This run uses the IHP SG13G2 PDK with a modified .lib file. The gates' delay, capacitance and power values were changed, so the results differ from those of the original IHP SG13G2. The other PDK files (.lef, .gds, wire RC) are unchanged.

[src/rtl/multi_sym_strategy.sv]
// multi_sym_strategy: per-symbol threshold strategy with position limits, cooldowns and a valid/ready order slot
module multi_sym_strategy #(
    parameter int PRICE_W     = 32,
    parameter int QTY_W       = 16,
    parameter int NUM_SYM     = 4,
    parameter int SYM_W       = 2,
    parameter int POS_W       = 20,
    parameter int MAX_POS     = 1000,
    parameter int COOLDOWN    = 8,
    parameter int DEF_BUY_TH  = 1000,
    parameter int DEF_SELL_TH = 1000
) (
    input  logic               clk,
    input  logic               rst_n,
    input  logic               data_valid,
    input  logic [SYM_W-1:0]   sym_id,
    input  logic [PRICE_W-1:0] price,
    input  logic [QTY_W-1:0]   qty,
    input  logic               cfg_we,
    input  logic [SYM_W-1:0]   cfg_sym,
    input  logic [PRICE_W-1:0] cfg_buy_th,
    input  logic [PRICE_W-1:0] cfg_sell_th,
    input  logic               cfg_en,
    output logic               ord_valid,
    input  logic               ord_ready,
    output logic               ord_side,
    output logic [SYM_W-1:0]   ord_sym,
    output logic [PRICE_W-1:0] ord_price,
    output logic [QTY_W-1:0]   ord_qty,
    input  logic [SYM_W-1:0]   pos_rd_sym,
    output logic [POS_W-1:0]   pos_rd_data,
    output logic [15:0]        drop_cnt
);
    localparam int CD_W = COOLDOWN > 0 ? $clog2(COOLDOWN + 1) : 1;
    localparam logic signed [POS_W:0] LIM = (POS_W+1)'(MAX_POS);
    logic               s1_valid;
    logic [SYM_W-1:0]   s1_sym;
    logic [PRICE_W-1:0] s1_price;
    logic [QTY_W-1:0]   s1_qty;
    logic [PRICE_W-1:0] buy_th  [NUM_SYM];
    logic [PRICE_W-1:0] sell_th [NUM_SYM];
    logic [NUM_SYM-1:0] en;
    logic [POS_W-1:0]   pos [NUM_SYM];
    logic [CD_W-1:0]    cd  [NUM_SYM];
    logic signed [POS_W:0] p_ext, q_ext, p_buy, p_sell;
    logic buy_c, sell_c, qual, issue;
    assign pos_rd_data = pos[pos_rd_sym];
    // limit check runs one bit wider than the position so it cannot wrap
    always_comb begin
        p_ext  = {pos[s1_sym][POS_W-1], pos[s1_sym]};
        q_ext  = (POS_W+1)'(s1_qty);
        p_buy  = p_ext + q_ext;
        p_sell = p_ext - q_ext;
        buy_c  = s1_price < buy_th[s1_sym];
        sell_c = !buy_c && s1_price > sell_th[s1_sym];
        qual   = s1_valid && en[s1_sym] && cd[s1_sym] == '0 && (buy_c ? p_buy <= LIM : sell_c && p_sell >= -LIM);
        issue  = qual && (!ord_valid || ord_ready);
    end
    always_ff @(posedge clk) begin
        if (!rst_n) begin
            s1_valid  <= 1'b0;
            s1_sym    <= '0;
            s1_price  <= '0;
            s1_qty    <= '0;
            ord_valid <= 1'b0;
            ord_side  <= 1'b0;
            ord_sym   <= '0;
            ord_price <= '0;
            ord_qty   <= '0;
            drop_cnt  <= '0;
            en        <= '1;
            for (int i = 0; i < NUM_SYM; i++) begin
                buy_th[i]  <= PRICE_W'(DEF_BUY_TH);
                sell_th[i] <= PRICE_W'(DEF_SELL_TH);
                pos[i]     <= '0;
                cd[i]      <= '0;
            end
        end else begin
            s1_valid <= data_valid && int'(sym_id) < NUM_SYM && qty != '0;
            s1_sym   <= sym_id;
            s1_price <= price;
            s1_qty   <= qty;
            for (int i = 0; i < NUM_SYM; i++) begin
                cd[i] <= cd[i] != '0 ? cd[i] - CD_W'(1) : cd[i];
                if (cfg_we && int'(cfg_sym) == i) begin
                    buy_th[i]  <= cfg_buy_th;
                    sell_th[i] <= cfg_sell_th;
                    en[i]      <= cfg_en;
                end
            end
            if (issue) begin
                ord_valid   <= 1'b1;
                ord_side    <= !buy_c;
                ord_sym     <= s1_sym;
                ord_price   <= s1_price;
                ord_qty     <= s1_qty;
                pos[s1_sym] <= buy_c ? p_buy[POS_W-1:0] : p_sell[POS_W-1:0];
                cd[s1_sym]  <= CD_W'(COOLDOWN);
            end else if (ord_ready) begin
                ord_valid <= 1'b0;
            end
            if (qual && !issue && drop_cnt != 16'hFFFF)
                drop_cnt <= drop_cnt + 16'd1;
        end
    end
endmodule

[config.mk]
export PLATFORM = ihp-sg13g2
export DESIGN_NAME = multi_sym_strategy
export DESIGN_NICKNAME = d
export VERILOG_FILES = /design/src/rtl/multi_sym_strategy.sv
export SDC_FILE = /design/constraint.sdc
export NUM_CORES = 1
export LEC_CHECK = 0
export BUFFER_PORTS_ARGS = -buffer_cell sg13g2_buf_4
export CORE_MARGIN = 20
export CORE_UTILIZATION = 54
export DETAILED_ROUTE_END_ITERATION = 6
export GPL_TIMING_DRIVEN = 1
export LIB_FILES = /design/modified/sg13g2_stdcell_typ_1p20V_25C.lib
export PLACE_DENSITY_LB_ADDON = 0.2
export SETUP_SLACK_MARGIN = 0.4
export SYNTH_ARGS = -nofsm -noshare
export SYNTH_HDL_FRONTEND = slang
export SYNTH_SLANG_ARGS = --single-unit
[constraint.sdc]
create_clock -name clk -period 2.86 [get_ports clk]
set_input_delay 0.143 -clock clk [delete_from_list [all_inputs] [get_ports clk]]
set_output_delay 0.143 -clock clk [all_outputs]
set_load 0.005 [all_outputs]
[ihp-sg13g2_excerpts/config.mk]
# Excerpt of ihp-sg13g2/config.mk
# A value set with ?= is a default, which the design's own settings replace.
export DONT_USE_CELLS += \
sg13g2_lgcp_1 \
sg13g2_sighold \
sg13g2_slgcp_1 \
sg13g2_dfrbp_2
export IO_PLACER_V ?= Metal2
export IO_PLACER_H ?= Metal3
export MIN_ROUTING_LAYER    ?= Metal2
export MAX_ROUTING_LAYER    ?= Metal5
[ihp-sg13g2_excerpts/tech.lef]
# Excerpt of ihp-sg13g2/lef/sg13g2_tech.lef
LAYER Metal1
  TYPE ROUTING ;
  DIRECTION HORIZONTAL ;
  PITCH 0.42 ;
  WIDTH 0.16 ;
END Metal1
LAYER Metal2
  TYPE ROUTING ;
  DIRECTION VERTICAL ;
  PITCH 0.48 ;
  WIDTH 0.20 ;
END Metal2
LAYER Metal3
  TYPE ROUTING ;
  DIRECTION HORIZONTAL ;
  PITCH 0.42 ;
  WIDTH 0.20 ;
END Metal3
LAYER Metal4
  TYPE ROUTING ;
  DIRECTION VERTICAL ;
  PITCH 0.48 ;
  WIDTH 0.20 ;
END Metal4
LAYER Metal5
  TYPE ROUTING ;
  DIRECTION HORIZONTAL ;
  PITCH 0.42 ;
  WIDTH 0.20 ;
END Metal5
# Excerpt of ihp-sg13g2/lef/sg13g2_stdcell.lef
SITE CoreSite
  CLASS CORE ;
  SIZE 0.48 BY 3.78 ;
END CoreSite
[ihp-sg13g2_excerpts/setRC.tcl]
# Excerpt of ihp-sg13g2/setRC.tcl
# Resistance in kohm and capacitance in pF, per um of wire. Final timing uses extracted values instead.
set_layer_rc -layer Metal2 -resistance 2.53519E-03 -capacitance 1.69121E-04
set_layer_rc -layer Metal3 -resistance 1.54329E-03 -capacitance 1.82832E-04
set_layer_rc -layer Metal4 -resistance 6.31424E-04 -capacitance 1.66454E-04
set_layer_rc -layer Metal5 -resistance 6.84051E-04 -capacitance 8.57431E-05
set_wire_rc -signal -resistance 2.07259E-03 -capacitance 1.73072E-04
set_wire_rc -clock -resistance 2.48603E-03 -capacitance 1.44812E-04
[ihp-sg13g2_excerpts/modified/cells.lib]
/* Modified .lib (not the original IHP SG13G2 values) */
/* An excerpt, not the whole library; the values are the modified ones that the flow read. Cells:
   for some kinds of gate, the type with the most instances after synthesis (run 1). It also covers
   part of the worst setup path after layout (run 1). Delay tables are given for some arcs of that
   path, cut to the rows and columns near its slews and loads. Of an arc's conditions, only those
   that set its delay on the path are kept. The other tables are samples, cut to their first index
   points. Everything else is left out. */
/* /design/modified/sg13g2_stdcell_typ_1p20V_25C.lib (modified) */
library (sg13g2_stdcell_typ_1p20V_25C) {
  delay_model : table_lookup;
  capacitive_load_unit (1,pf);
  leakage_power_unit : "1pW";
  time_unit : "1ns";
  voltage_unit : "1V";
  input_threshold_pct_fall : 50;
  input_threshold_pct_rise : 50;
  nom_voltage : 1.2;
  output_threshold_pct_fall : 50;
  output_threshold_pct_rise : 50;
  slew_lower_threshold_pct_fall : 20;
  slew_lower_threshold_pct_rise : 20;
  slew_upper_threshold_pct_fall : 80;
  slew_upper_threshold_pct_rise : 80;
  power_lut_template (POWER_7x7ds1) {
    variable_1 : input_transition_time;
    variable_2 : total_output_net_capacitance;
  }
  lu_table_template (TIMING_DELAY_7x7ds1) {
    variable_1 : input_net_transition;
    variable_2 : total_output_net_capacitance;
  }
  power_lut_template (passive_POWER_7x1ds1) {
    variable_1 : input_transition_time;
  }
  cell (sg13g2_a221oi_1) {
    area : 14.5152;
    pin (Y) {
      direction : "output";
      function : "!((A1*A2)+(B1*B2)+C1)";
      max_capacitance : 0.3;
      timing () {
        related_pin : "B1";
        timing_sense : negative_unate;
        timing_type : combinational;
        when : "(A1 * !A2 * B2 * !C1)";
        cell_rise (TIMING_DELAY_7x7ds1) {
          index_1 ("0.0186, 0.0966");
          index_2 ("0.001, 0.0234");
          values ( \
            "0.102116, 0.316968", \
            "0.130652, 0.348767" \
          );
        }
      }
    }
    pin (A1) {
      direction : "input";
      capacitance : 0.00302588;
    }
    pin (A2) {
      direction : "input";
      capacitance : 0.00306252;
    }
    pin (B1) {
      direction : "input";
      capacitance : 0.00298302;
    }
    pin (B2) {
      direction : "input";
      capacitance : 0.003081;
    }
    pin (C1) {
      direction : "input";
      capacitance : 0.00291302;
    }
  }
  cell (sg13g2_a22oi_1) {
    area : 10.8486;
    cell_leakage_power : 141.642;
    pin (Y) {
      direction : "output";
      function : "!((A1*A2)+(B1*B2))";
      max_capacitance : 0.3;
      internal_power () {
        related_pin : "B2";
        rise_power (POWER_7x7ds1) {
          index_1 ("0.0186, 0.0966, 0.174");
          index_2 ("0.001, 0.0234, 0.039");
          values ( \
            "0.00405644, 0.00443948, 0.00442099", \
            "0.00364133, 0.00408502, 0.00417973", \
            "0.00372348, 0.00405459, 0.00404122" \
          );
        }
      }
    }
    pin (A1) {
      direction : "input";
      capacitance : 0.00316568;
    }
    pin (A2) {
      direction : "input";
      capacitance : 0.0031576;
    }
    pin (B1) {
      direction : "input";
      capacitance : 0.00309863;
    }
    pin (B2) {
      direction : "input";
      capacitance : 0.0030757;
    }
  }
  cell (sg13g2_and2_1) {
    area : 9.072;
    cell_leakage_power : 209.167;
    pin (X) {
      direction : "output";
      function : "(A*B)";
      max_capacitance : 0.3;
    }
    pin (A) {
      direction : "input";
      capacitance : 0.00233916;
    }
    pin (B) {
      direction : "input";
      capacitance : 0.00233323;
    }
  }
  cell (sg13g2_and3_1) {
    area : 12.7008;
    pin (X) {
      direction : "output";
      function : "(A*B*C)";
      max_capacitance : 0.3;
      timing () {
        related_pin : "B";
        timing_sense : positive_unate;
        timing_type : combinational;
        cell_rise (TIMING_DELAY_7x7ds1) {
          index_1 ("0.0966, 0.174, 0.3294");
          index_2 ("0.001, 0.0234, 0.039");
          values ( \
            "0.137568, 0.218327, 0.265118", \
            "0.161709, 0.244234, 0.291129", \
            "0.197719, 0.283542, 0.330331" \
          );
        }
      }
    }
    pin (A) {
      direction : "input";
      capacitance : 0.00233286;
    }
    pin (B) {
      direction : "input";
      capacitance : 0.00231326;
    }
    pin (C) {
      direction : "input";
      capacitance : 0.00232068;
    }
  }
  cell (sg13g2_buf_1) {
    area : 7.2576;
    cell_leakage_power : 179.817;
    pin (X) {
      direction : "output";
      function : "A";
      max_capacitance : 0.3;
    }
    pin (A) {
      direction : "input";
      capacitance : 0.00226339;
    }
  }
  cell (sg13g2_buf_8) {
    area : 23.5872;
    pin (X) {
      direction : "output";
      function : "A";
      max_capacitance : 2.4;
      timing () {
        related_pin : "A";
        timing_sense : positive_unate;
        timing_type : combinational;
        cell_fall (TIMING_DELAY_7x7ds1) {
          index_1 ("0.0186, 0.0966");
          index_2 ("0.001, 0.1872");
          values ( \
            "0.0624104, 0.127298", \
            "0.099196, 0.165281" \
          );
        }
      }
    }
    pin (A) {
      direction : "input";
      capacitance : 0.00856578;
    }
  }
  cell (sg13g2_dfrbpq_1) {
    area : 48.9888;
    cell_leakage_power : 638.145;
    pin (Q) {
      direction : "output";
      function : "IQ";
      max_capacitance : 0.3;
    }
    pin (CLK) {
      direction : "input";
      capacitance : 0.00216035;
      internal_power () {
        rise_power (passive_POWER_7x1ds1) {
          index_1 ("0.0186, 0.0966");
          values ( \
            "0.0127038, 0.0122596" \
          );
        }
      }
    }
    pin (D) {
      direction : "input";
      capacitance : 0.0011073;
    }
    pin (RESET_B) {
      direction : "input";
      capacitance : 0.00396759;
    }
    ff (IQ,IQN) {
      clear : "RESET_B'";
      clocked_on : "CLK";
      next_state : "D";
    }
  }
  cell (sg13g2_dfrbpq_2) {
    area : 50.8032;
    pin (Q) {
      direction : "output";
      function : "IQ";
      max_capacitance : 0.6;
      timing () {
        related_pin : "CLK";
        timing_sense : non_unate;
        timing_type : rising_edge;
        cell_fall (TIMING_DELAY_7x7ds1) {
          index_1 ("0.0186, 0.0966");
          index_2 ("0.0468, 0.078, 0.1296");
          values ( \
            "0.169585, 0.195529, 0.237987", \
            "0.197339, 0.223311, 0.265724" \
          );
        }
      }
    }
    pin (CLK) {
      direction : "input";
      capacitance : 0.00216767;
    }
    pin (D) {
      direction : "input";
      capacitance : 0.00111016;
    }
    pin (RESET_B) {
      direction : "input";
      capacitance : 0.00400196;
    }
    ff (IQ,IQN) {
      clear : "RESET_B'";
      clocked_on : "CLK";
      next_state : "D";
    }
  }
  cell (sg13g2_inv_1) {
    area : 5.4432;
    cell_leakage_power : 60.4831;
    pin (Y) {
      direction : "output";
      function : "!(A)";
      max_capacitance : 0.3;
      timing () {
        related_pin : "A";
        timing_sense : negative_unate;
        timing_type : combinational;
        cell_rise (TIMING_DELAY_7x7ds1) {
          index_1 ("0.0186, 0.0966");
          index_2 ("0.001, 0.0234, 0.039");
          values ( \
            "0.013984, 0.0577299, 0.0871332", \
            "0.0270867, 0.0866177, 0.117193" \
          );
        }
      }
    }
    pin (A) {
      direction : "input";
      capacitance : 0.00289612;
    }
  }
  cell (sg13g2_mux2_1) {
    area : 18.144;
    cell_leakage_power : 211.852;
    pin (X) {
      direction : "output";
      function : "(!S*A0)+(S*A1)";
      max_capacitance : 0.3;
      internal_power () {
        related_pin : "S";
        rise_power (POWER_7x7ds1) {
          index_1 ("0.0186, 0.0966");
          index_2 ("0.001, 0.0234, 0.039");
          values ( \
            "0.00943984, 0.00983566, 0.00986426", \
            "0.00934485, 0.0097206, 0.00978134" \
          );
        }
      }
    }
    pin (A0) {
      direction : "input";
      capacitance : 0.00247469;
    }
    pin (A1) {
      direction : "input";
      capacitance : 0.0025673;
    }
    pin (S) {
      direction : "input";
      capacitance : 0.00449478;
    }
  }
  cell (sg13g2_mux4_1) {
    area : 38.1024;
    pin (X) {
      direction : "output";
      function : "(A0*(!S0*!S1))+(A1*(S0*!S1))+(A2*(!S0*S1))+(A3*(S0*S1))";
      max_capacitance : 0.3;
      timing () {
        related_pin : "S0";
        timing_sense : negative_unate;
        timing_type : combinational;
        when : "(A2 * !A3 * S1)";
        cell_rise (TIMING_DELAY_7x7ds1) {
          index_1 ("0.0186, 0.0966, 0.174");
          index_2 ("0.0234, 0.039, 0.0648");
          values ( \
            "0.233326, 0.274375, 0.340273", \
            "0.267566, 0.308384, 0.374296", \
            "0.290083, 0.331141, 0.397107" \
          );
        }
      }
    }
    pin (A0) {
      direction : "input";
      capacitance : 0.00247634;
    }
    pin (A1) {
      direction : "input";
      capacitance : 0.00245617;
    }
    pin (A2) {
      direction : "input";
      capacitance : 0.00247513;
    }
    pin (A3) {
      direction : "input";
      capacitance : 0.0025301;
    }
    pin (S0) {
      direction : "input";
      capacitance : 0.00734141;
    }
    pin (S1) {
      direction : "input";
      capacitance : 0.00446606;
    }
  }
  cell (sg13g2_nand2_1) {
    area : 7.2576;
    cell_leakage_power : 99.9321;
    pin (Y) {
      direction : "output";
      function : "!(A*B)";
      max_capacitance : 0.3;
    }
    pin (A) {
      direction : "input";
      capacitance : 0.00291479;
    }
    pin (B) {
      direction : "input";
      capacitance : 0.0030079;
    }
  }
  cell (sg13g2_nand4_1) {
    area : 10.8864;
    pin (Y) {
      direction : "output";
      function : "!(A*B*C*D)";
      max_capacitance : 0.3;
      timing () {
        related_pin : "D";
        timing_sense : negative_unate;
        timing_type : combinational;
        cell_fall (TIMING_DELAY_7x7ds1) {
          index_1 ("0.0186, 0.0966");
          index_2 ("0.001, 0.0234, 0.039");
          values ( \
            "0.100377, 0.315677, 0.463961", \
            "0.131641, 0.350882, 0.499603" \
          );
        }
      }
    }
    pin (A) {
      direction : "input";
      capacitance : 0.00289974;
    }
    pin (B) {
      direction : "input";
      capacitance : 0.00304044;
    }
    pin (C) {
      direction : "input";
      capacitance : 0.00305936;
    }
    pin (D) {
      direction : "input";
      capacitance : 0.00302933;
    }
  }
  cell (sg13g2_nor2_1) {
    area : 7.2576;
    cell_leakage_power : 72.9727;
    pin (Y) {
      direction : "output";
      function : "!(A+B)";
      max_capacitance : 0.3;
    }
    pin (A) {
      direction : "input";
      capacitance : 0.00310149;
    }
    pin (B) {
      direction : "input";
      capacitance : 0.00297744;
    }
  }
  cell (sg13g2_nor4_2) {
    area : 21.7728;
    pin (Y) {
      direction : "output";
      function : "!(A+B+C+D)";
      max_capacitance : 0.6;
      timing () {
        related_pin : "D";
        timing_sense : negative_unate;
        timing_type : combinational;
        cell_rise (TIMING_DELAY_7x7ds1) {
          index_1 ("0.0966, 0.174");
          index_2 ("0.001, 0.0468");
          values ( \
            "0.0640375, 0.270493", \
            "0.0772634, 0.290699" \
          );
        }
      }
    }
    pin (A) {
      direction : "input";
      capacitance : 0.00587406;
    }
    pin (B) {
      direction : "input";
      capacitance : 0.0058315;
    }
    pin (C) {
      direction : "input";
      capacitance : 0.0057855;
    }
    pin (D) {
      direction : "input";
      capacitance : 0.00564465;
    }
  }
  cell (sg13g2_o21ai_1) {
    area : 9.072;
    cell_leakage_power : 124.107;
    pin (Y) {
      direction : "output";
      function : "!((A1+A2)*B1)";
      max_capacitance : 0.3;
      timing () {
        related_pin : "A2";
        timing_sense : negative_unate;
        timing_type : combinational;
        cell_rise (TIMING_DELAY_7x7ds1) {
          index_1 ("0.0186, 0.0966, 0.174");
          index_2 ("0.001, 0.0234, 0.039");
          values ( \
            "0.0497112, 0.183909, 0.275176", \
            "0.0747128, 0.214193, 0.305759", \
            "0.0922607, 0.243776, 0.335713" \
          );
        }
      }
    }
    pin (A1) {
      direction : "input";
      capacitance : 0.00357384;
    }
    pin (A2) {
      direction : "input";
      capacitance : 0.00354104;
    }
    pin (B1) {
      direction : "input";
      capacitance : 0.00340221;
    }
  }
  cell (sg13g2_or2_1) {
    area : 9.072;
    cell_leakage_power : 209.109;
    pin (X) {
      direction : "output";
      function : "(A+B)";
      max_capacitance : 0.3;
    }
    pin (A) {
      direction : "input";
      capacitance : 0.00227125;
    }
    pin (B) {
      direction : "input";
      capacitance : 0.00211335;
    }
  }
  cell (sg13g2_or3_1) {
    area : 12.7008;
    pin (X) {
      direction : "output";
      function : "(A+B+C)";
      max_capacitance : 0.3;
      timing () {
        related_pin : "C";
        timing_sense : positive_unate;
        timing_type : combinational;
        cell_fall (TIMING_DELAY_7x7ds1) {
          index_1 ("0.0186, 0.0966");
          index_2 ("0.001, 0.0234, 0.039");
          values ( \
            "0.109261, 0.181739, 0.218995", \
            "0.137066, 0.210176, 0.247138" \
          );
        }
      }
    }
    pin (A) {
      direction : "input";
      capacitance : 0.00238669;
    }
    pin (B) {
      direction : "input";
      capacitance : 0.00232542;
    }
    pin (C) {
      direction : "input";
      capacitance : 0.00221083;
    }
  }
  cell (sg13g2_tiehi) {
    area : 7.2576;
    cell_leakage_power : 83.6152;
    pin (L_HI) {
      direction : "output";
      function : "1";
    }
  }
  cell (sg13g2_xnor2_1) {
    area : 14.5152;
    cell_leakage_power : 307.732;
    pin (Y) {
      direction : "output";
      function : "!(A^B)";
      max_capacitance : 0.3;
      timing () {
        related_pin : "A";
        timing_sense : non_unate;
        timing_type : combinational;
        cell_rise (TIMING_DELAY_7x7ds1) {
          index_1 ("0.0186, 0.0966, 0.174");
          index_2 ("0.001, 0.0234");
          values ( \
            "0.0587478, 0.201328", \
            "0.0884928, 0.23607", \
            "0.106971, 0.266076" \
          );
        }
      }
    }
    pin (A) {
      direction : "input";
      capacitance : 0.00545314;
    }
    pin (B) {
      direction : "input";
      capacitance : 0.00493566;
    }
  }
}
Results with the modified .lib:
# Cells and area after synthesis (run 1), for the excerpt's cell types
[synth_cells_by_type] lib_cell="dfrbpq_1" count=475 area_um2=23269.7
[synth_cells_by_type] lib_cell="inv_1" count=344 area_um2=1872.5
[synth_cells_by_type] lib_cell="a22oi_1" count=283 area_um2=3070.2
[synth_cells_by_type] lib_cell="buf_1" count=188 area_um2=1364.4
[synth_cells_by_type] lib_cell="and2_1" count=171 area_um2=1551.3
[synth_cells_by_type] lib_cell="o21ai_1" count=134 area_um2=1215.6
[synth_cells_by_type] lib_cell="nor2_1" count=118 area_um2=856.4
[synth_cells_by_type] lib_cell="mux2_1" count=113 area_um2=2050.3
[synth_cells_by_type] lib_cell="mux4_1" count=103 area_um2=3924.5
[synth_cells_by_type] lib_cell="nand2_1" count=97 area_um2=704.0
[synth_cells_by_type] lib_cell="xnor2_1" count=41 area_um2=595.1
[synth_cells_by_type] lib_cell="a221oi_1" count=27 area_um2=391.9
[synth_cells_by_type] lib_cell="nand4_1" count=24 area_um2=261.3
[synth_cells_by_type] lib_cell="or2_1" count=11 area_um2=99.8
[synth_cells_by_type] lib_cell="buf_8" count=9 area_um2=212.3
[synth_cells_by_type] lib_cell="and3_1" count=9 area_um2=114.3
[synth_cells_by_type] lib_cell="or3_1" count=8 area_um2=101.6
[synth_cells_by_type] lib_cell="nor4_2" count=1 area_um2=21.8
[synth_cells_by_type] lib_cell="tiehi" count=1 area_um2=7.3
[synth_cells_by_type] lib_cell="types not in the excerpt (18)" count=480 area_um2=5049.5
[synth_cells_by_type] lib_cell="all cells" count=2637 area_um2=46733.7

# Cell delays on the worst setup path of the routed design (run 1)
# Loads are pin plus wire capacitance. Wire resistance can move a delay away from a plain table lookup.
[layout_launch] path_kind="flip-flop to flip-flop" launch_clock_arrival_ns=0.3144
[layout_path_arcs] lib_cell="dfrbpq_2" pins="CLK to Q" edges="rise to fall" wire_delay_in_ns=0.0000 in_slew_ns=0.0286 load_pF=0.0526 arc_delay_ns=0.1775 out_arrival_ns=0.4920
[layout_path_arcs] lib_cell="buf_8" pins="A to X" edges="fall to fall" wire_delay_in_ns=0.0006 in_slew_ns=0.0663 load_pF=0.0695 arc_delay_ns=0.1079 out_arrival_ns=0.6005
[layout_path_arcs] lib_cell="mux4_1" pins="S0 to X" edges="fall to rise" wire_delay_in_ns=0.0023 in_slew_ns=0.0415 load_pF=0.0382 arc_delay_ns=0.2815 out_arrival_ns=0.8844
[layout_path_arcs] lib_cell="buf_2" pins="A to X" edges="rise to rise" wire_delay_in_ns=0.0015 in_slew_ns=0.1523 load_pF=0.0188 arc_delay_ns=0.1374 out_arrival_ns=1.0233
[layout_path_arcs] lib_cell="nor2_2" pins="B to Y" edges="rise to fall" wire_delay_in_ns=0.0003 in_slew_ns=0.0517 load_pF=0.0179 arc_delay_ns=0.0408 out_arrival_ns=1.0644
[layout_path_arcs] lib_cell="o21ai_1" pins="A2 to Y" edges="fall to rise" wire_delay_in_ns=0.0002 in_slew_ns=0.0380 load_pF=0.0116 arc_delay_ns=0.1200 out_arrival_ns=1.1847
[layout_path_arcs] lib_cell="and3_1" pins="B to X" edges="rise to rise" wire_delay_in_ns=0.0002 in_slew_ns=0.1236 load_pF=0.0082 arc_delay_ns=0.1721 out_arrival_ns=1.3569
[layout_path_arcs] lib_cell="a221oi_1" pins="B2 to Y" edges="rise to fall" wire_delay_in_ns=0.0001 in_slew_ns=0.0545 load_pF=0.0046 arc_delay_ns=0.0850 out_arrival_ns=1.4420
[layout_path_arcs] lib_cell="buf_2" pins="A to X" edges="fall to fall" wire_delay_in_ns=0.0000 in_slew_ns=0.0960 load_pF=0.0085 arc_delay_ns=0.1062 out_arrival_ns=1.5482
[layout_path_arcs] lib_cell="or3_1" pins="C to X" edges="fall to fall" wire_delay_in_ns=0.0001 in_slew_ns=0.0280 load_pF=0.0225 arc_delay_ns=0.1818 out_arrival_ns=1.7301
[layout_path_arcs] lib_cell="a221oi_1" pins="B1 to Y" edges="fall to rise" wire_delay_in_ns=0.0006 in_slew_ns=0.0927 load_pF=0.0064 arc_delay_ns=0.1818 out_arrival_ns=1.9125
[layout_path_arcs] lib_cell="nand2b_1" pins="B to Y" edges="rise to fall" wire_delay_in_ns=0.0001 in_slew_ns=0.1563 load_pF=0.0175 arc_delay_ns=0.1934 out_arrival_ns=2.1060
[layout_path_arcs] lib_cell="nor4_2" pins="D to Y" edges="fall to rise" wire_delay_in_ns=0.0005 in_slew_ns=0.1526 load_pF=0.0107 arc_delay_ns=0.1183 out_arrival_ns=2.2248
[layout_path_arcs] lib_cell="buf_2" pins="A to X" edges="rise to rise" wire_delay_in_ns=0.0002 in_slew_ns=0.1180 load_pF=0.0144 arc_delay_ns=0.1199 out_arrival_ns=2.3448
[layout_path_arcs] lib_cell="o21ai_1" pins="A2 to Y" edges="rise to fall" wire_delay_in_ns=0.0004 in_slew_ns=0.0426 load_pF=0.0172 arc_delay_ns=0.0995 out_arrival_ns=2.4447
[layout_path_arcs] lib_cell="nor2_2" pins="B to Y" edges="fall to rise" wire_delay_in_ns=0.0002 in_slew_ns=0.1104 load_pF=0.0136 arc_delay_ns=0.0748 out_arrival_ns=2.5198
[layout_path_arcs] lib_cell="buf_2" pins="A to X" edges="rise to rise" wire_delay_in_ns=0.0001 in_slew_ns=0.0626 load_pF=0.0102 arc_delay_ns=0.0904 out_arrival_ns=2.6103
[layout_path_arcs] lib_cell="nand4_1" pins="D to Y" edges="rise to fall" wire_delay_in_ns=0.0001 in_slew_ns=0.0330 load_pF=0.0121 arc_delay_ns=0.2132 out_arrival_ns=2.8236
[layout_path_arcs] lib_cell="buf_4" pins="A to X" edges="fall to fall" wire_delay_in_ns=0.0002 in_slew_ns=0.2183 load_pF=0.0498 arc_delay_ns=0.1678 out_arrival_ns=2.9916
[layout_path_arcs] lib_cell="buf_8" pins="A to X" edges="fall to fall" wire_delay_in_ns=0.0017 in_slew_ns=0.0569 load_pF=0.0206 arc_delay_ns=0.0874 out_arrival_ns=3.0806
[layout_path_arcs] lib_cell="mux2_1" pins="S to X" edges="fall to rise" wire_delay_in_ns=0.0001 in_slew_ns=0.0240 load_pF=0.0055 arc_delay_ns=0.1200 out_arrival_ns=3.2007
[layout_path_end] t_arrival_ns=3.2007 required_ns=3.0830 setup_slack_ns=-0.1177

Results with the modified .lib:
==> metrics.txt, run 1 <==
# TYPE chip_impl_metric gauge
chip_impl_metric{name="tmin_final",unit="ns"} 2.98
chip_impl_metric{name="syn_area_per_cell",unit="um2"} 17.7
chip_impl_metric{name="fin_tns_setup",unit="ns"} -9.77
chip_impl_metric{name="route.detailed.drc",unit=""} 0
chip_impl_metric{name="postRouteWirelength",unit="um"} 109000
chip_impl_metric{name="num_rows",unit=""} 77
chip_impl_metric{name="design.final.nets",unit=""} 3835
chip_impl_info{name="kind_of_launch_point_of_the_worst_setup_path",value="flip-flop"} 1
chip_impl_metric{name="synth_xor_xnor_area_share",unit=""} 0.0171
chip_impl_metric{name="drt_iter0_drc",unit=""} 1356
chip_impl_metric{name="via_per_inst",unit=""} 6.15
chip_impl_info{name="ctsRootBufferMaster",value="sg13g2_buf_16"} 1
chip_impl_info{name="crit_type",value="flip-flop to flip-flop"} 1
chip_impl_metric{name="die_x",unit="um"} 334
chip_impl_metric{name="pwr-share-seq",unit=""} 0.535
chip_impl_info{name="cp-end-kind",value="flip-flop"} 1
chip_impl_metric{name="power.share.switching",unit=""} 0.141
chip_impl_metric{name="reg2regPathDepth",unit=""} 20
chip_impl_metric{name="post_dp_hpwl",unit="um"} 82300
chip_impl_metric{name="drv_slew",unit=""} 0
chip_impl_metric{name="h-tree-depth",unit=""} 4
chip_impl_metric{name="die_area",unit="mm2"} 0.112
chip_impl_metric{name="synthMuxAreaShare",unit=""} 0.128
chip_impl_metric{name="antenna_cells_inserted",unit=""} 0
chip_impl_metric{name="clock_sinks",unit=""} 475
chip_impl_metric{name="initial_antenna_violation_count",unit=""} 0
chip_impl_metric{name="hold_depth",unit=""} 2
chip_impl_metric{name="worstMarginPinSlew",unit="ns"} 0.494
chip_impl_metric{name="timing.reg2reg.setup_slack",unit="ns"} -0.12
chip_impl_metric{name="fmax",unit="MHz"} 336
chip_impl_metric{name="leakage_power",unit="uW"} 2.80
chip_impl_metric{name="groute.usage.overall",unit=""} 0.123
chip_impl_metric{name="n_tap_cell",unit=""} 0
chip_impl_metric{name="route.vias.total",unit=""} 22800
chip_impl_info{name="grt_setup_unrepaired",value="yes"} 1
chip_impl_metric{name="final-hold-violation-count",unit=""} 0
chip_impl_metric{name="placed_cells_incl_taps",unit=""} 3450
chip_impl_metric{name="report.final.setup_viol",unit=""} 138
chip_impl_metric{name="worstPathArrival",unit="ns"} 3.20
chip_impl_metric{name="power.share.clock",unit=""} 0.371
chip_impl_metric{name="ioPinCount",unit=""} 212
chip_impl_metric{name="grt_first_pass_wirelength",unit="um"} 164000
chip_impl_metric{name="detail_route.first_pass.iterations",unit=""} 4
chip_impl_metric{name="synthesis.instances",unit=""} 2637
chip_impl_metric{name="timing.final.crit_share",unit=""} 1.04
chip_impl_info{name="hp-start",value="rst_n"} 1
chip_impl_info{name="cts_tree",value="done"} 1
chip_impl_metric{name="maximum_number_of_pins_on_one_net_before_global_route_repair",unit=""} 17
chip_impl_metric{name="hold_slack",unit="ns"} 0.0353
chip_impl_metric{name="fp.coreArea",unit="mm2"} 0.0855
chip_impl_metric{name="first_global_vias",unit=""} 22700
chip_impl_metric{name="final.setup_skew",unit="ns"} 0.0107
chip_impl_info{name="min-delay-path-class",value="input pin to flip-flop"} 1
chip_impl_metric{name="insertion_delay",unit="ns"} 0.32
chip_impl_metric{name="synth.yosys.seq_area_share",unit=""} 0.498
chip_impl_metric{name="yosys_register_bits",unit=""} 475
chip_impl_metric{name="irDropWorstVdd",unit="V"} 0.0139
chip_impl_metric{name="synth-compound-area-share",unit=""} 0.128
chip_impl_metric{name="filler_cell_count",unit=""} 3552
chip_impl_metric{name="internal_power",unit="uW"} 17000
chip_impl_info{name="worst_setup_path_startpoint",value="s1_sym[0]$_SDFF_PN0_"} 1
chip_impl_metric{name="start_util",unit=""} 0.547
chip_impl_metric{name="net_switching_power_figure",unit="uW"} 2790
chip_impl_metric{name="max_cap_viol_count",unit=""} 0
chip_impl_metric{name="area.sequential",unit="mm2"} 0.0233
chip_impl_metric{name="clk_transition_reported_paths",unit="ns"} 0.03
chip_impl_metric{name="post_synth_and_or_nand_nor_area_fraction",unit=""} 0.134
chip_impl_info{name="critical_path.reg2reg.endpoint",value="pos[2][7]$_SDFFCE_PN0P_"} 1
chip_impl_metric{name="max-clock-path-buffers",unit=""} 3
chip_impl_info{name="violations",value="max-fanout violations, negative setup slack"} 1
chip_impl_metric{name="synth.distinct_cells",unit=""} 37
chip_impl_metric{name="synth.yosys.warnings",unit=""} 1
chip_impl_metric{name="drt.antenna.violating_nets",unit=""} 0
chip_impl_metric{name="routability_congestion_estimate",unit=""} 0.528
chip_impl_metric{name="slew_headroom",unit=""} 0.803
chip_impl_metric{name="cts_inserted_buffers",unit=""} 77
chip_impl_metric{name="post-route-worst-setup-slack",unit="ns"} -0.118
chip_impl_metric{name="path_max_fanout",unit=""} 7
chip_impl_metric{name="power.share.combinational",unit=""} 0.094
chip_impl_metric{name="power_density",unit="mW/mm2"} 320
chip_impl_metric{name="multi_input_area",unit="mm2"} 0.0193
chip_impl_info{name="worst_hold_endpoint",value="cd[3][1]$_SDFFE_PP0P_"} 1
chip_impl_metric{name="gr-total-overflow",unit=""} 0
chip_impl_info{name="synth_comb_area_leader",value="simple AND/OR/NAND/NOR gates"} 1
chip_impl_metric{name="synth_area",unit="mm2"} 0.0467
chip_impl_info{name="regToRegStartpoint",value="s1_sym[0]$_SDFF_PN0_"} 1
chip_impl_metric{name="timing.critical_path.required",unit="ns"} 3.08
chip_impl_metric{name="fanout_violations",unit=""} 1
chip_impl_metric{name="die_height",unit="um"} 334
chip_impl_metric{name="syn_to_final_growth",unit="%"} 32.3
chip_impl_metric{name="layout-drive-gt1-share",unit=""} 0.136
chip_impl_metric{name="portBuffers",unit=""} 211
chip_impl_info{name="run_status",value="finished, violations left"} 1
chip_impl_metric{name="wl_per_cell",unit="um"} 29.4
chip_impl_metric{name="layoutNonFillerInstCount",unit=""} 3714
sequential cells by signal, summed over array words and instances, names as in the netlist, 2 cells and up:
signal,cells
buy_th,128
sell_th,128
pos,80
ord_price,32
s1_price,32
cd,16
drop_cnt,16
ord_qty,16
s1_qty,16
en,4
ord_sym,2
s1_sym,2
how the worst max path moves through the flow:
stage | endpoint | slack, ns | depth (start not counted)
6_report | pos[2][7]$_SDFFCE_PN0P_ | -0.12 | 20
5_1_grt | pos[3][5]$_DFFE_PP_ | -0.31 | 23
4_1_cts | pos[1][12]$_SDFFCE_PN0P_ | -0.02 | 18
3_5_place_dp | drop_cnt[14]$_SDFFE_PN0P_ | -0.29 | 19
3_3_place_gp | pos[1][11]$_SDFFCE_PN0P_ | -0.26 | 18
2_1_floorplan | pos[1][0]$_SDFFCE_PN0P_ | 0.11 | 22
layout by cell type (no fill, tap or decap), types with 38 or more instances in the layout:
cell type and instances:
sg13g2_xnor2_1 41, sg13g2_inv_1 344, sg13g2_and2_1 170, sg13g2_tiehi 475, sg13g2_a21oi_1 99, sg13g2_nand3_1 77
sg13g2_nand2_1 95, sg13g2_buf_16 104, sg13g2_nor3_1 38, sg13g2_dfrbpq_1 473, sg13g2_nand2b_1 53, sg13g2_o21ai_1 134
sg13g2_mux4_1 103, sg13g2_buf_1 307, sg13g2_buf_2 69, sg13g2_nor2_1 110, sg13g2_dlygate4sd3_1 115, sg13g2_buf_8 50
sg13g2_mux2_1 113, sg13g2_buf_4 227, sg13g2_a22oi_1 283
logic make-up after synthesis:
kind of cell | count (synthesis)
AOI/OAI and AO/OA | 578
xor gates and xnor gates | 55
buffers and inverters | 614
DFF | 475
muxes | 216
other | 1
and+or+nand+nor | 698
repair_timing:
item	in CTS	in global routing
endpoints found under the hold margin	300	0
setup buffers	44	23
resized for setup	92	64
pin swaps	86	66
hold buffers	115	0
endpoints found under the setup margin	152	152
through the flow:
stage / area (um2) / utilization / total power [uW] / setup WS, ns
after floorplan: 50500 / - / 11700 / 0.114
after global placement: 54500 / 0.638 / 12200 / -0.261
after detailed placement: 54500 / 0.638 / 12200 / -0.290
after CTS: 61100 / 0.715 / 19700 / -0.0201
after global routing: 61900 / 0.723 / 20200 / -0.309
final: 61900 / 0.723 / 19800 / -0.118
metal layers:
layer	up-vias	global-route usage	wire length, um
Metal1	11300	-	-
Metal2	10700	0.323	58600
Metal3	866	0.179	44300
Metal4	9	0.00607	6020
Metal5	-	0	97
power groups by stage:
| stage | Sequential [uW] | Combinational, uW | Clock [uW] |
|---|---|---|---|
| floorplan | 10600 | 1060 | 0 |
| global placement | 10700 | 1490 | 0 |
| detailed placement | 10700 | 1520 | 0 |
| CTS | 10600 | 1750 | 7360 |
| global route | 10600 | 1980 | 7590 |
| finish | 10600 | 1860 | 7340 |
area by class of cell:
cell class / instances / share of cell area
clock buffers: 81 / 0.0594
repair buffers: 791 / 0.166
inverters: 344 / 0.0303
multi-input cells: 1547 / 0.312
clock inverters: 1 / 0.000176
tie cells: 475 / 0.0557
flip-flops and latches: 475 / 0.376
worst max-delay path, stage by stage, from the launching register on:
cell and delay, ns:
sg13g2_dfrbpq_2 0.18, sg13g2_buf_8 0.11, sg13g2_mux4_1 0.28, sg13g2_buf_2 0.14
sg13g2_nor2_2 0.04, sg13g2_o21ai_1 0.12, sg13g2_and3_1 0.17, sg13g2_a221oi_1 0.08
sg13g2_buf_2 0.11, sg13g2_or3_1 0.18, sg13g2_a221oi_1 0.18, sg13g2_nand2b_1 0.19
sg13g2_nor4_2 0.12, sg13g2_buf_2 0.12, sg13g2_o21ai_1 0.10, sg13g2_nor2_2 0.07
sg13g2_buf_2 0.09, sg13g2_nand4_1 0.21, sg13g2_buf_4 0.17, sg13g2_buf_8 0.09
sg13g2_mux2_1 0.12
synth_stat cells:
cell type / number / share of area
sg13g2_buf_8: 9 / 0.0045
sg13g2_a221oi_1: 27 / 0.0084
sg13g2_and4_1: 11 / 0.0034
sg13g2_a21oi_1: 111 / 0.022
sg13g2_or2_1: 11 / 0.0021
sg13g2_buf_4: 27 / 0.0084
sg13g2_nand4_1: 24 / 0.0056
sg13g2_xnor2_1: 41 / 0.013
sg13g2_nor3_1: 42 / 0.0082
sg13g2_nor4_1: 31 / 0.0072
sg13g2_a22oi_1: 283 / 0.066
sg13g2_buf_16: 5 / 0.0049
sg13g2_a21oi_2: 3 / 0.00093
sg13g2_nand3b_1: 14 / 0.0038
sg13g2_mux4_1: 103 / 0.084
sg13g2_nor2b_1: 24 / 0.0047
sg13g2_tiehi: 1 / 0.00016
sg13g2_mux2_1: 113 / 0.044
sg13g2_a21o_1: 18 / 0.0049
sg13g2_a21o_2: 2 / 0.00062
sg13g2_and3_1: 9 / 0.0024
sg13g2_and2_1: 171 / 0.033
sg13g2_o21ai_1: 134 / 0.026
sg13g2_or3_1: 8 / 0.0022
sg13g2_xor2_1: 14 / 0.0043
sg13g2_nor4_2: 1 / 0.00047
sg13g2_nand2_1: 97 / 0.015
sg13g2_inv_1: 344 / 0.040
sg13g2_or4_1: 4 / 0.0012
sg13g2_nand2b_2: 1 / 0.00031
sg13g2_nor2b_2: 1 / 0.00027
sg13g2_buf_2: 41 / 0.0080
sg13g2_buf_1: 188 / 0.029
sg13g2_dfrbpq_1: 475 / 0.50
sg13g2_nor2_1: 118 / 0.018
sg13g2_nand2b_1: 54 / 0.010
sg13g2_nand3_1: 77 / 0.015
(Power assumes the default switching activity.)
==> run 2, diff against run 1 <==
--- a/config.mk
+++ b/config.mk
@@ -15,2 +15,3 @@
 export SETUP_SLACK_MARGIN = 0.4
+export SKIP_CTS_REPAIR_TIMING = 1
 export SYNTH_ARGS = -nofsm -noshare
==> constraint.sdc (replaced) <==
create_clock -name clk -period 2.86 [get_ports clk]
set_input_delay 0.572 -clock clk [delete_from_list [all_inputs] [get_ports clk]]
set_output_delay 0.572 -clock clk [all_outputs]
set_load 0.005 [all_outputs]
Results with the modified .lib:
==> run 2 against run 1 <==
The flow still finishes with violations (max-fanout violations, negative setup slack). Fmax about the same. Register-to-register slack hardly changed. Global-route usage is 0.22 points lower. Combinational power down 8%. Clock skew rose by 0.0096 ns. First-iteration DRC count rose by 7.8%. Worst hold slack gained 0.17 ns. Total power is 0.76% lower. Cell count decreased by 2.9%. Via count is 3.4% lower. Largest power group unchanged.
==> metrics.txt, run 2 (synthesis results as in run 1) <==
# TYPE chip_impl_metric gauge
chip_impl_metric{name="net_switching_power_figure",unit="uW"} 2750
chip_impl_metric{name="timing.reg2reg.setup_slack",unit="ns"} -0.12
chip_impl_metric{name="clock_sinks",unit=""} 475
chip_impl_metric{name="groute.usage.overall",unit=""} 0.121
chip_impl_metric{name="route.detailed.drc",unit=""} 0
chip_impl_metric{name="post_dp_hpwl",unit="um"} 82900
chip_impl_metric{name="portBuffers",unit=""} 211
chip_impl_metric{name="initial_antenna_violation_count",unit=""} 0
chip_impl_metric{name="slew_headroom",unit=""} 0.783
chip_impl_metric{name="tmin_final",unit="ns"} 2.98
chip_impl_metric{name="gr-usage-metal2",unit=""} 0.314
chip_impl_info{name="top_usage_layer",value="Metal2"} 1
chip_impl_metric{name="timing.critical_path.required",unit="ns"} 3.11
chip_impl_metric{name="place_area",unit="mm2"} 0.0548
chip_impl_metric{name="leakage_power",unit="uW"} 2.88
chip_impl_metric{name="gr-total-overflow",unit=""} 0
chip_impl_info{name="kind_of_launch_point_of_the_worst_setup_path",value="flip-flop"} 1
chip_impl_metric{name="path_max_fanout",unit=""} 8
chip_impl_info{name="crit_type",value="flip-flop to flip-flop"} 1
chip_impl_metric{name="fin_util",unit=""} 0.698
chip_impl_metric{name="maximum_number_of_pins_on_one_net_before_global_route_repair",unit=""} 17
chip_impl_metric{name="route.vias.total",unit=""} 22100
chip_impl_metric{name="cts_inserted_buffers",unit=""} 77
chip_impl_metric{name="worstPathArrival",unit="ns"} 3.22
chip_impl_info{name="ctsRootBufferMaster",value="sg13g2_buf_16"} 1
chip_impl_metric{name="insertion_delay",unit="ns"} 0.33
chip_impl_metric{name="pwr-share-seq",unit=""} 0.539
chip_impl_metric{name="fmax",unit="MHz"} 336
chip_impl_metric{name="wl_per_cell",unit="um"} 29.5
chip_impl_metric{name="total_power",unit="uW"} 19600
chip_impl_metric{name="timing.final.crit_share",unit=""} 1.04
chip_impl_metric{name="antenna_cells_inserted",unit=""} 0
chip_impl_metric{name="max_cap_viol_count",unit=""} 0
chip_impl_metric{name="die_height",unit="um"} 334
chip_impl_metric{name="routability_congestion_estimate",unit=""} 0.514
chip_impl_metric{name="die_x",unit="um"} 334
chip_impl_info{name="layout_common_cells",value="475 x sg13g2_tiehi, 469 x sg13g2_dfrbpq_1, 344 x sg13g2_inv_1"} 1
chip_impl_metric{name="max-clock-path-buffers",unit=""} 3
chip_impl_metric{name="metal4_usage",unit=""} 0.00451
chip_impl_info{name="cp-end-kind",value="flip-flop"} 1
chip_impl_metric{name="internal_power",unit="uW"} 16900
chip_impl_metric{name="final.setup_skew",unit="ns"} 0.0203
chip_impl_metric{name="hold_slack",unit="ns"} 0.207
chip_impl_metric{name="final-hold-violation-count",unit=""} 0
chip_impl_metric{name="fp.coreArea",unit="mm2"} 0.0855
chip_impl_metric{name="syn_to_final_growth",unit="%"} 27.7
chip_impl_metric{name="fin_tns_setup",unit="ns"} -3.32
chip_impl_metric{name="irDropWorstVdd",unit="V"} 0.0102
chip_impl_metric{name="h-tree-depth",unit=""} 4
chip_impl_metric{name="drt_iter0_drc",unit=""} 1462
chip_impl_info{name="layout_top_registers",value="buy_th x128, sell_th x128, pos x80"} 1
chip_impl_metric{name="layout-drive-gt1-share",unit=""} 0.135
chip_impl_info{name="min-delay-path-class",value="flip-flop to flip-flop"} 1
chip_impl_metric{name="design_area",unit="mm2"} 0.0597
chip_impl_info{name="violations",value="max-fanout violations, negative setup slack"} 1
chip_impl_info{name="run_status",value="finished, violations left"} 1
chip_impl_metric{name="via_per_inst",unit=""} 6.12
chip_impl_metric{name="drt.antenna.violating_nets",unit=""} 0
chip_impl_metric{name="post-route-worst-setup-slack",unit="ns"} -0.115
chip_impl_metric{name="report.final.setup_viol",unit=""} 110
chip_impl_metric{name="power.share.combinational",unit=""} 0.088
chip_impl_info{name="layout.cells.most_common",value="sg13g2_tiehi"} 1
chip_impl_metric{name="grt_first_pass_wirelength",unit="um"} 159000
chip_impl_metric{name="drv_slew",unit=""} 0
chip_impl_metric{name="global_route.usage.metal3",unit=""} 0.180
chip_impl_metric{name="start_util",unit=""} 0.547
chip_impl_metric{name="fanout_violations",unit=""} 1
chip_impl_info{name="cts_tree",value="done"} 1
chip_impl_metric{name="worstMarginPinSlew",unit="ns"} 0.545
chip_impl_metric{name="clk_transition_reported_paths",unit="ns"} 0.02
chip_impl_metric{name="power.share.clock",unit=""} 0.373
chip_impl_metric{name="ioPinCount",unit=""} 212
chip_impl_metric{name="num_rows",unit=""} 77
chip_impl_metric{name="die_area",unit="mm2"} 0.112
chip_impl_metric{name="detail_route.first_pass.iterations",unit=""} 6
chip_impl_metric{name="power_density",unit="mW/mm2"} 329
chip_impl_info{name="grt_setup_unrepaired",value="yes"} 1
chip_impl_metric{name="first_global_vias",unit=""} 22000
chip_impl_metric{name="n_tap_cell",unit=""} 0
chip_impl_metric{name="postRouteWirelength",unit="um"} 107000
chip_impl_metric{name="design.final.nets",unit=""} 3726
chip_impl_metric{name="power.share.switching",unit=""} 0.140
-- run 2: worst paths after layout --
kind                                       startpoint                    end  cells past startpoint
worst max-delay path             s1_sym[0]$_SDFF_PN0_    pos[3][4]$_DFFE_PP_                     21
worst min-delay path            cd[3][0]$_SDFFE_PP0P_  cd[3][0]$_SDFFE_PP0P_                      1
worst max register to register   s1_sym[0]$_SDFF_PN0_    pos[3][4]$_DFFE_PP_                     21
worst min register to register  cd[3][0]$_SDFFE_PP0P_  cd[3][0]$_SDFFE_PP0P_                      1
-- run 2: area by class of cell --
cell class	instances	area [um2]
tie cells	475	3450
flip-flops and latches	475	23300
repair buffers	682	8090
fillers	3776	25800
clock buffers	81	3670
inverters	344	1870
multi-input cells	1547	19300
clock inverters	1	10.9
-- run 2: per-layer routing --
layer	routed length (um)	share of wire
Metal5	54	0.00051
Metal4	5640	0.053
Metal3	43700	0.41
Metal2	57100	0.54
-- run 2: stage by stage --
step / std cells / worst slack (ns)
2_1_floorplan: 3111 / 0.114
3_3_place_gp: 3467 / -0.301
3_5_place_dp: 3469 / -0.485
4_1_cts: 3551 / -0.488
5_1_grt: 3605 / -0.234
6_report: 3605 / -0.115
-- run 2: worst max-delay path, stage by stage (launching register included) --
cell             delay [ns]
sg13g2_dfrbpq_2        0.19
sg13g2_buf_8           0.12
sg13g2_buf_8           0.09
sg13g2_mux4_1          0.24
sg13g2_and2_1          0.11
sg13g2_a221oi_1        0.15
sg13g2_buf_2           0.13
sg13g2_buf_2           0.08
sg13g2_o21ai_1         0.07
sg13g2_nand4_1         0.08
sg13g2_a21o_1          0.17
sg13g2_a221oi_1        0.12
sg13g2_buf_2           0.11
sg13g2_nand3b_1        0.12
sg13g2_a221oi_1        0.20
sg13g2_o21ai_1         0.13
sg13g2_nand2b_2        0.21
sg13g2_nor4_2          0.12
sg13g2_buf_8           0.12
sg13g2_buf_4           0.10
sg13g2_buf_16          0.08
sg13g2_mux2_1          0.14
-- run 2: power by group through the flow --
stage	combinational (uW)	clock (uW)	sequential, uW
after floorplan	1060	0	10600
after global placement	1520	0	10700
after detailed placement	1550	0	10700
after CTS	1560	7360	10600
after global routing	1840	7610	10600
final	1720	7330	10600
==> run 3, diff against run 2 <==
REMOVE_ABC_BUFFERS = 1   (was unset)
Results with the modified .lib:
==> run 3 against run 2 <==
Worst hold slack better by 0.011 ns. Critical path depth stayed put. Cell area hardly changed. Global-route usage is 0.20 points lower. Largest cell class unchanged. Cell count is 1.3% lower. The run still ends with max-fanout violations, negative setup slack unresolved. Highest routed layer is now Metal4. Non-clock buffer count is 48 lower. Wire length is 1.3% lower.
==> metrics.txt, run 3 (synthesis results as in run 1) <==
# TYPE chip_impl_metric gauge
chip_impl_info{name="run_status",value="finished, violations left"} 1
chip_impl_info{name="violations",value="max-fanout violations, negative setup slack"} 1
chip_impl_metric{name="syn_to_final_growth",unit="%"} 27.8
chip_impl_metric{name="clk_transition_reported_paths",unit="ns"} 0.02
chip_impl_metric{name="maximum_number_of_pins_on_one_net_before_global_route_repair",unit=""} 17
chip_impl_metric{name="total_power",unit="uW"} 19600
chip_impl_metric{name="leakage_power",unit="uW"} 2.88
chip_impl_metric{name="tmin_final",unit="ns"} 3.10
chip_impl_metric{name="power.share.switching",unit=""} 0.139
chip_impl_metric{name="net_switching_power_figure",unit="uW"} 2720
chip_impl_metric{name="portBuffers",unit=""} 211
chip_impl_info{name="crit_type",value="flip-flop to flip-flop"} 1
chip_impl_info{name="grt_setup_unrepaired",value="yes"} 1
chip_impl_metric{name="route.detailed.drc",unit=""} 0
chip_impl_info{name="layout_top_registers",value="buy_th x128, sell_th x128, pos x80"} 1
chip_impl_metric{name="fin_util",unit=""} 0.699
chip_impl_metric{name="start_util",unit=""} 0.547
chip_impl_info{name="ctsRootBufferMaster",value="sg13g2_buf_16"} 1
chip_impl_metric{name="irDropWorstVdd",unit="V"} 0.0117
chip_impl_metric{name="place_area",unit="mm2"} 0.0543
chip_impl_metric{name="drt_iter0_drc",unit=""} 1514
chip_impl_metric{name="clock_sinks",unit=""} 475
chip_impl_info{name="min-delay-path-class",value="flip-flop to flip-flop"} 1
chip_impl_metric{name="layout-drive-gt1-share",unit=""} 0.131
chip_impl_metric{name="power.share.combinational",unit=""} 0.090
chip_impl_metric{name="h-tree-depth",unit=""} 4
chip_impl_metric{name="report.final.setup_viol",unit=""} 147
chip_impl_metric{name="post_dp_hpwl",unit="um"} 81700
chip_impl_metric{name="fmax",unit="MHz"} 322
chip_impl_metric{name="detail_route.first_pass.iterations",unit=""} 4
chip_impl_info{name="layout.cells.most_common",value="sg13g2_tiehi"} 1
chip_impl_metric{name="die_height",unit="um"} 334
chip_impl_metric{name="ioPinCount",unit=""} 212
chip_impl_metric{name="timing.final.crit_share",unit=""} 1.09
chip_impl_metric{name="groute.usage.overall",unit=""} 0.119
chip_impl_metric{name="gr-total-overflow",unit=""} 0
chip_impl_metric{name="path_max_fanout",unit=""} 8
chip_impl_metric{name="max_cap_viol_count",unit=""} 0
chip_impl_metric{name="initial_antenna_violation_count",unit=""} 1
chip_impl_metric{name="num_rows",unit=""} 77
chip_impl_metric{name="final-hold-violation-count",unit=""} 0
chip_impl_metric{name="final.setup_skew",unit="ns"} 0.00966
chip_impl_info{name="cts_tree",value="done"} 1
chip_impl_metric{name="postRouteWirelength",unit="um"} 105000
chip_impl_metric{name="cts_inserted_buffers",unit=""} 77
chip_impl_metric{name="design.final.nets",unit=""} 3678
chip_impl_metric{name="area.sequential",unit="mm2"} 0.0233
chip_impl_metric{name="max-clock-path-buffers",unit=""} 3
chip_impl_metric{name="route.vias.total",unit=""} 21900
chip_impl_metric{name="fanout_violations",unit=""} 1
chip_impl_metric{name="slew_headroom",unit=""} 0.789
chip_impl_metric{name="first_global_vias",unit=""} 22000
chip_impl_metric{name="design_area",unit="mm2"} 0.0597
chip_impl_metric{name="grt_first_pass_wirelength",unit="um"} 158000
chip_impl_metric{name="drt.antenna.violating_nets",unit=""} 0
chip_impl_info{name="layout_common_cells",value="475 x sg13g2_tiehi, 473 x sg13g2_dfrbpq_1, 344 x sg13g2_inv_1"} 1
chip_impl_metric{name="die_x",unit="um"} 334
chip_impl_metric{name="timing.critical_path.required",unit="ns"} 3.08
chip_impl_metric{name="filler_cell_count",unit=""} 3818
chip_impl_metric{name="antenna_cells_inserted",unit=""} 0
chip_impl_metric{name="fin_tns_setup",unit="ns"} -24.66
chip_impl_metric{name="via_per_inst",unit=""} 6.15
chip_impl_metric{name="insertion_delay",unit="ns"} 0.31
chip_impl_metric{name="metal4WireLength",unit="um"} 5010
chip_impl_metric{name="multi_input_area",unit="mm2"} 0.0193
chip_impl_info{name="cp-end-kind",value="flip-flop"} 1
chip_impl_metric{name="wl_metal2",unit="um"} 54700
chip_impl_metric{name="worstPathArrival",unit="ns"} 3.32
chip_impl_metric{name="routability_congestion_estimate",unit=""} 0.530
chip_impl_metric{name="internal_power",unit="uW"} 16900
chip_impl_metric{name="die_area",unit="mm2"} 0.112
chip_impl_metric{name="post-route-worst-setup-slack",unit="ns"} -0.243
chip_impl_metric{name="pwr-share-seq",unit=""} 0.539
chip_impl_metric{name="power.share.clock",unit=""} 0.371
chip_impl_metric{name="worstMarginPinSlew",unit="ns"} 0.529
chip_impl_info{name="kind_of_launch_point_of_the_worst_setup_path",value="flip-flop"} 1
chip_impl_metric{name="route.metal3.wl",unit="um"} 45500
chip_impl_metric{name="n_tap_cell",unit=""} 0
chip_impl_metric{name="fp.coreArea",unit="mm2"} 0.0855
chip_impl_metric{name="power_density",unit="mW/mm2"} 329
chip_impl_metric{name="drv_slew",unit=""} 0
chip_impl_metric{name="wl_per_cell",unit="um"} 29.6
-- run 3: worst paths after layout --
check	to	start	depth (start not counted)	slack (ns)
min reg2reg	cd[1][0]$_SDFFE_PP0P_	cd[1][0]$_SDFFE_PP0P_	1	0.22
max reg2reg	pos[3][19]$_DFFE_PP_	s1_sym[1]$_SDFF_PN0_	21	-0.24
min	cd[1][0]$_SDFFE_PP0P_	cd[1][0]$_SDFFE_PP0P_	1	0.22
max	pos[3][19]$_DFFE_PP_	s1_sym[1]$_SDFF_PN0_	21	-0.24
-- run 3: metrics by stage --
step           setup slack [ns]  cells  hold WS (ns)
2_1_floorplan             -3.57   2841         0.187
3_3_place_gp             -0.662   3414         0.196
3_5_place_dp             -0.748   3415         0.211
4_1_cts                  -0.779   3497         0.217
5_1_grt                  -0.462   3557         0.229
6_report                 -0.243   3557         0.218
-- run 3: per-layer routing --
metal,track usage,up-vias,share of wire
Metal1,-,11000,-
Metal2,0.296,10100,0.52
Metal3,0.187,807,0.43
Metal4,0.00478,0,0.048
Metal5,0,-,0
-- run 3: area by class of cell --
cell class,count,share of cell area
Clock buffer,81,0.0615
Clock inverter,1,0.000182
Inverter,344,0.0313
Multi-Input combinational cell,1547,0.323
Sequential cell,475,0.390
Tie cell,475,0.0577
Timing Repair Buffer,634,0.137
-- run 3: critical path, cell delays in order (launching register included) --
cell	delay (ns)
sg13g2_dfrbpq_2	0.15
sg13g2_buf_8	0.09
sg13g2_buf_1	0.12
sg13g2_mux4_1	0.26
sg13g2_nand2b_1	0.14
sg13g2_a221oi_1	0.17
sg13g2_buf_2	0.13
sg13g2_o21ai_1	0.06
sg13g2_a221oi_1	0.15
sg13g2_a21o_1	0.19
sg13g2_a221oi_1	0.17
sg13g2_nand3b_1	0.17
sg13g2_a221oi_1	0.20
sg13g2_o21ai_1	0.07
sg13g2_buf_4	0.10
sg13g2_buf_1	0.07
sg13g2_nand2b_2	0.17
sg13g2_buf_8	0.11
sg13g2_nor4_2	0.12
sg13g2_buf_8	0.12
sg13g2_buf_2	0.09
sg13g2_mux2_1	0.15
-- run 3: power groups by stage --
stage / registers (uW) / logic [uW] / clock network (uW)
final: 10600 / 1760 / 7290
after global routing: 10600 / 1880 / 7570
after CTS: 10600 / 1550 / 7330
after detailed placement: 10700 / 1540 / 0
after global placement: 10700 / 1510 / 0
after floorplan: 10700 / 894 / 0
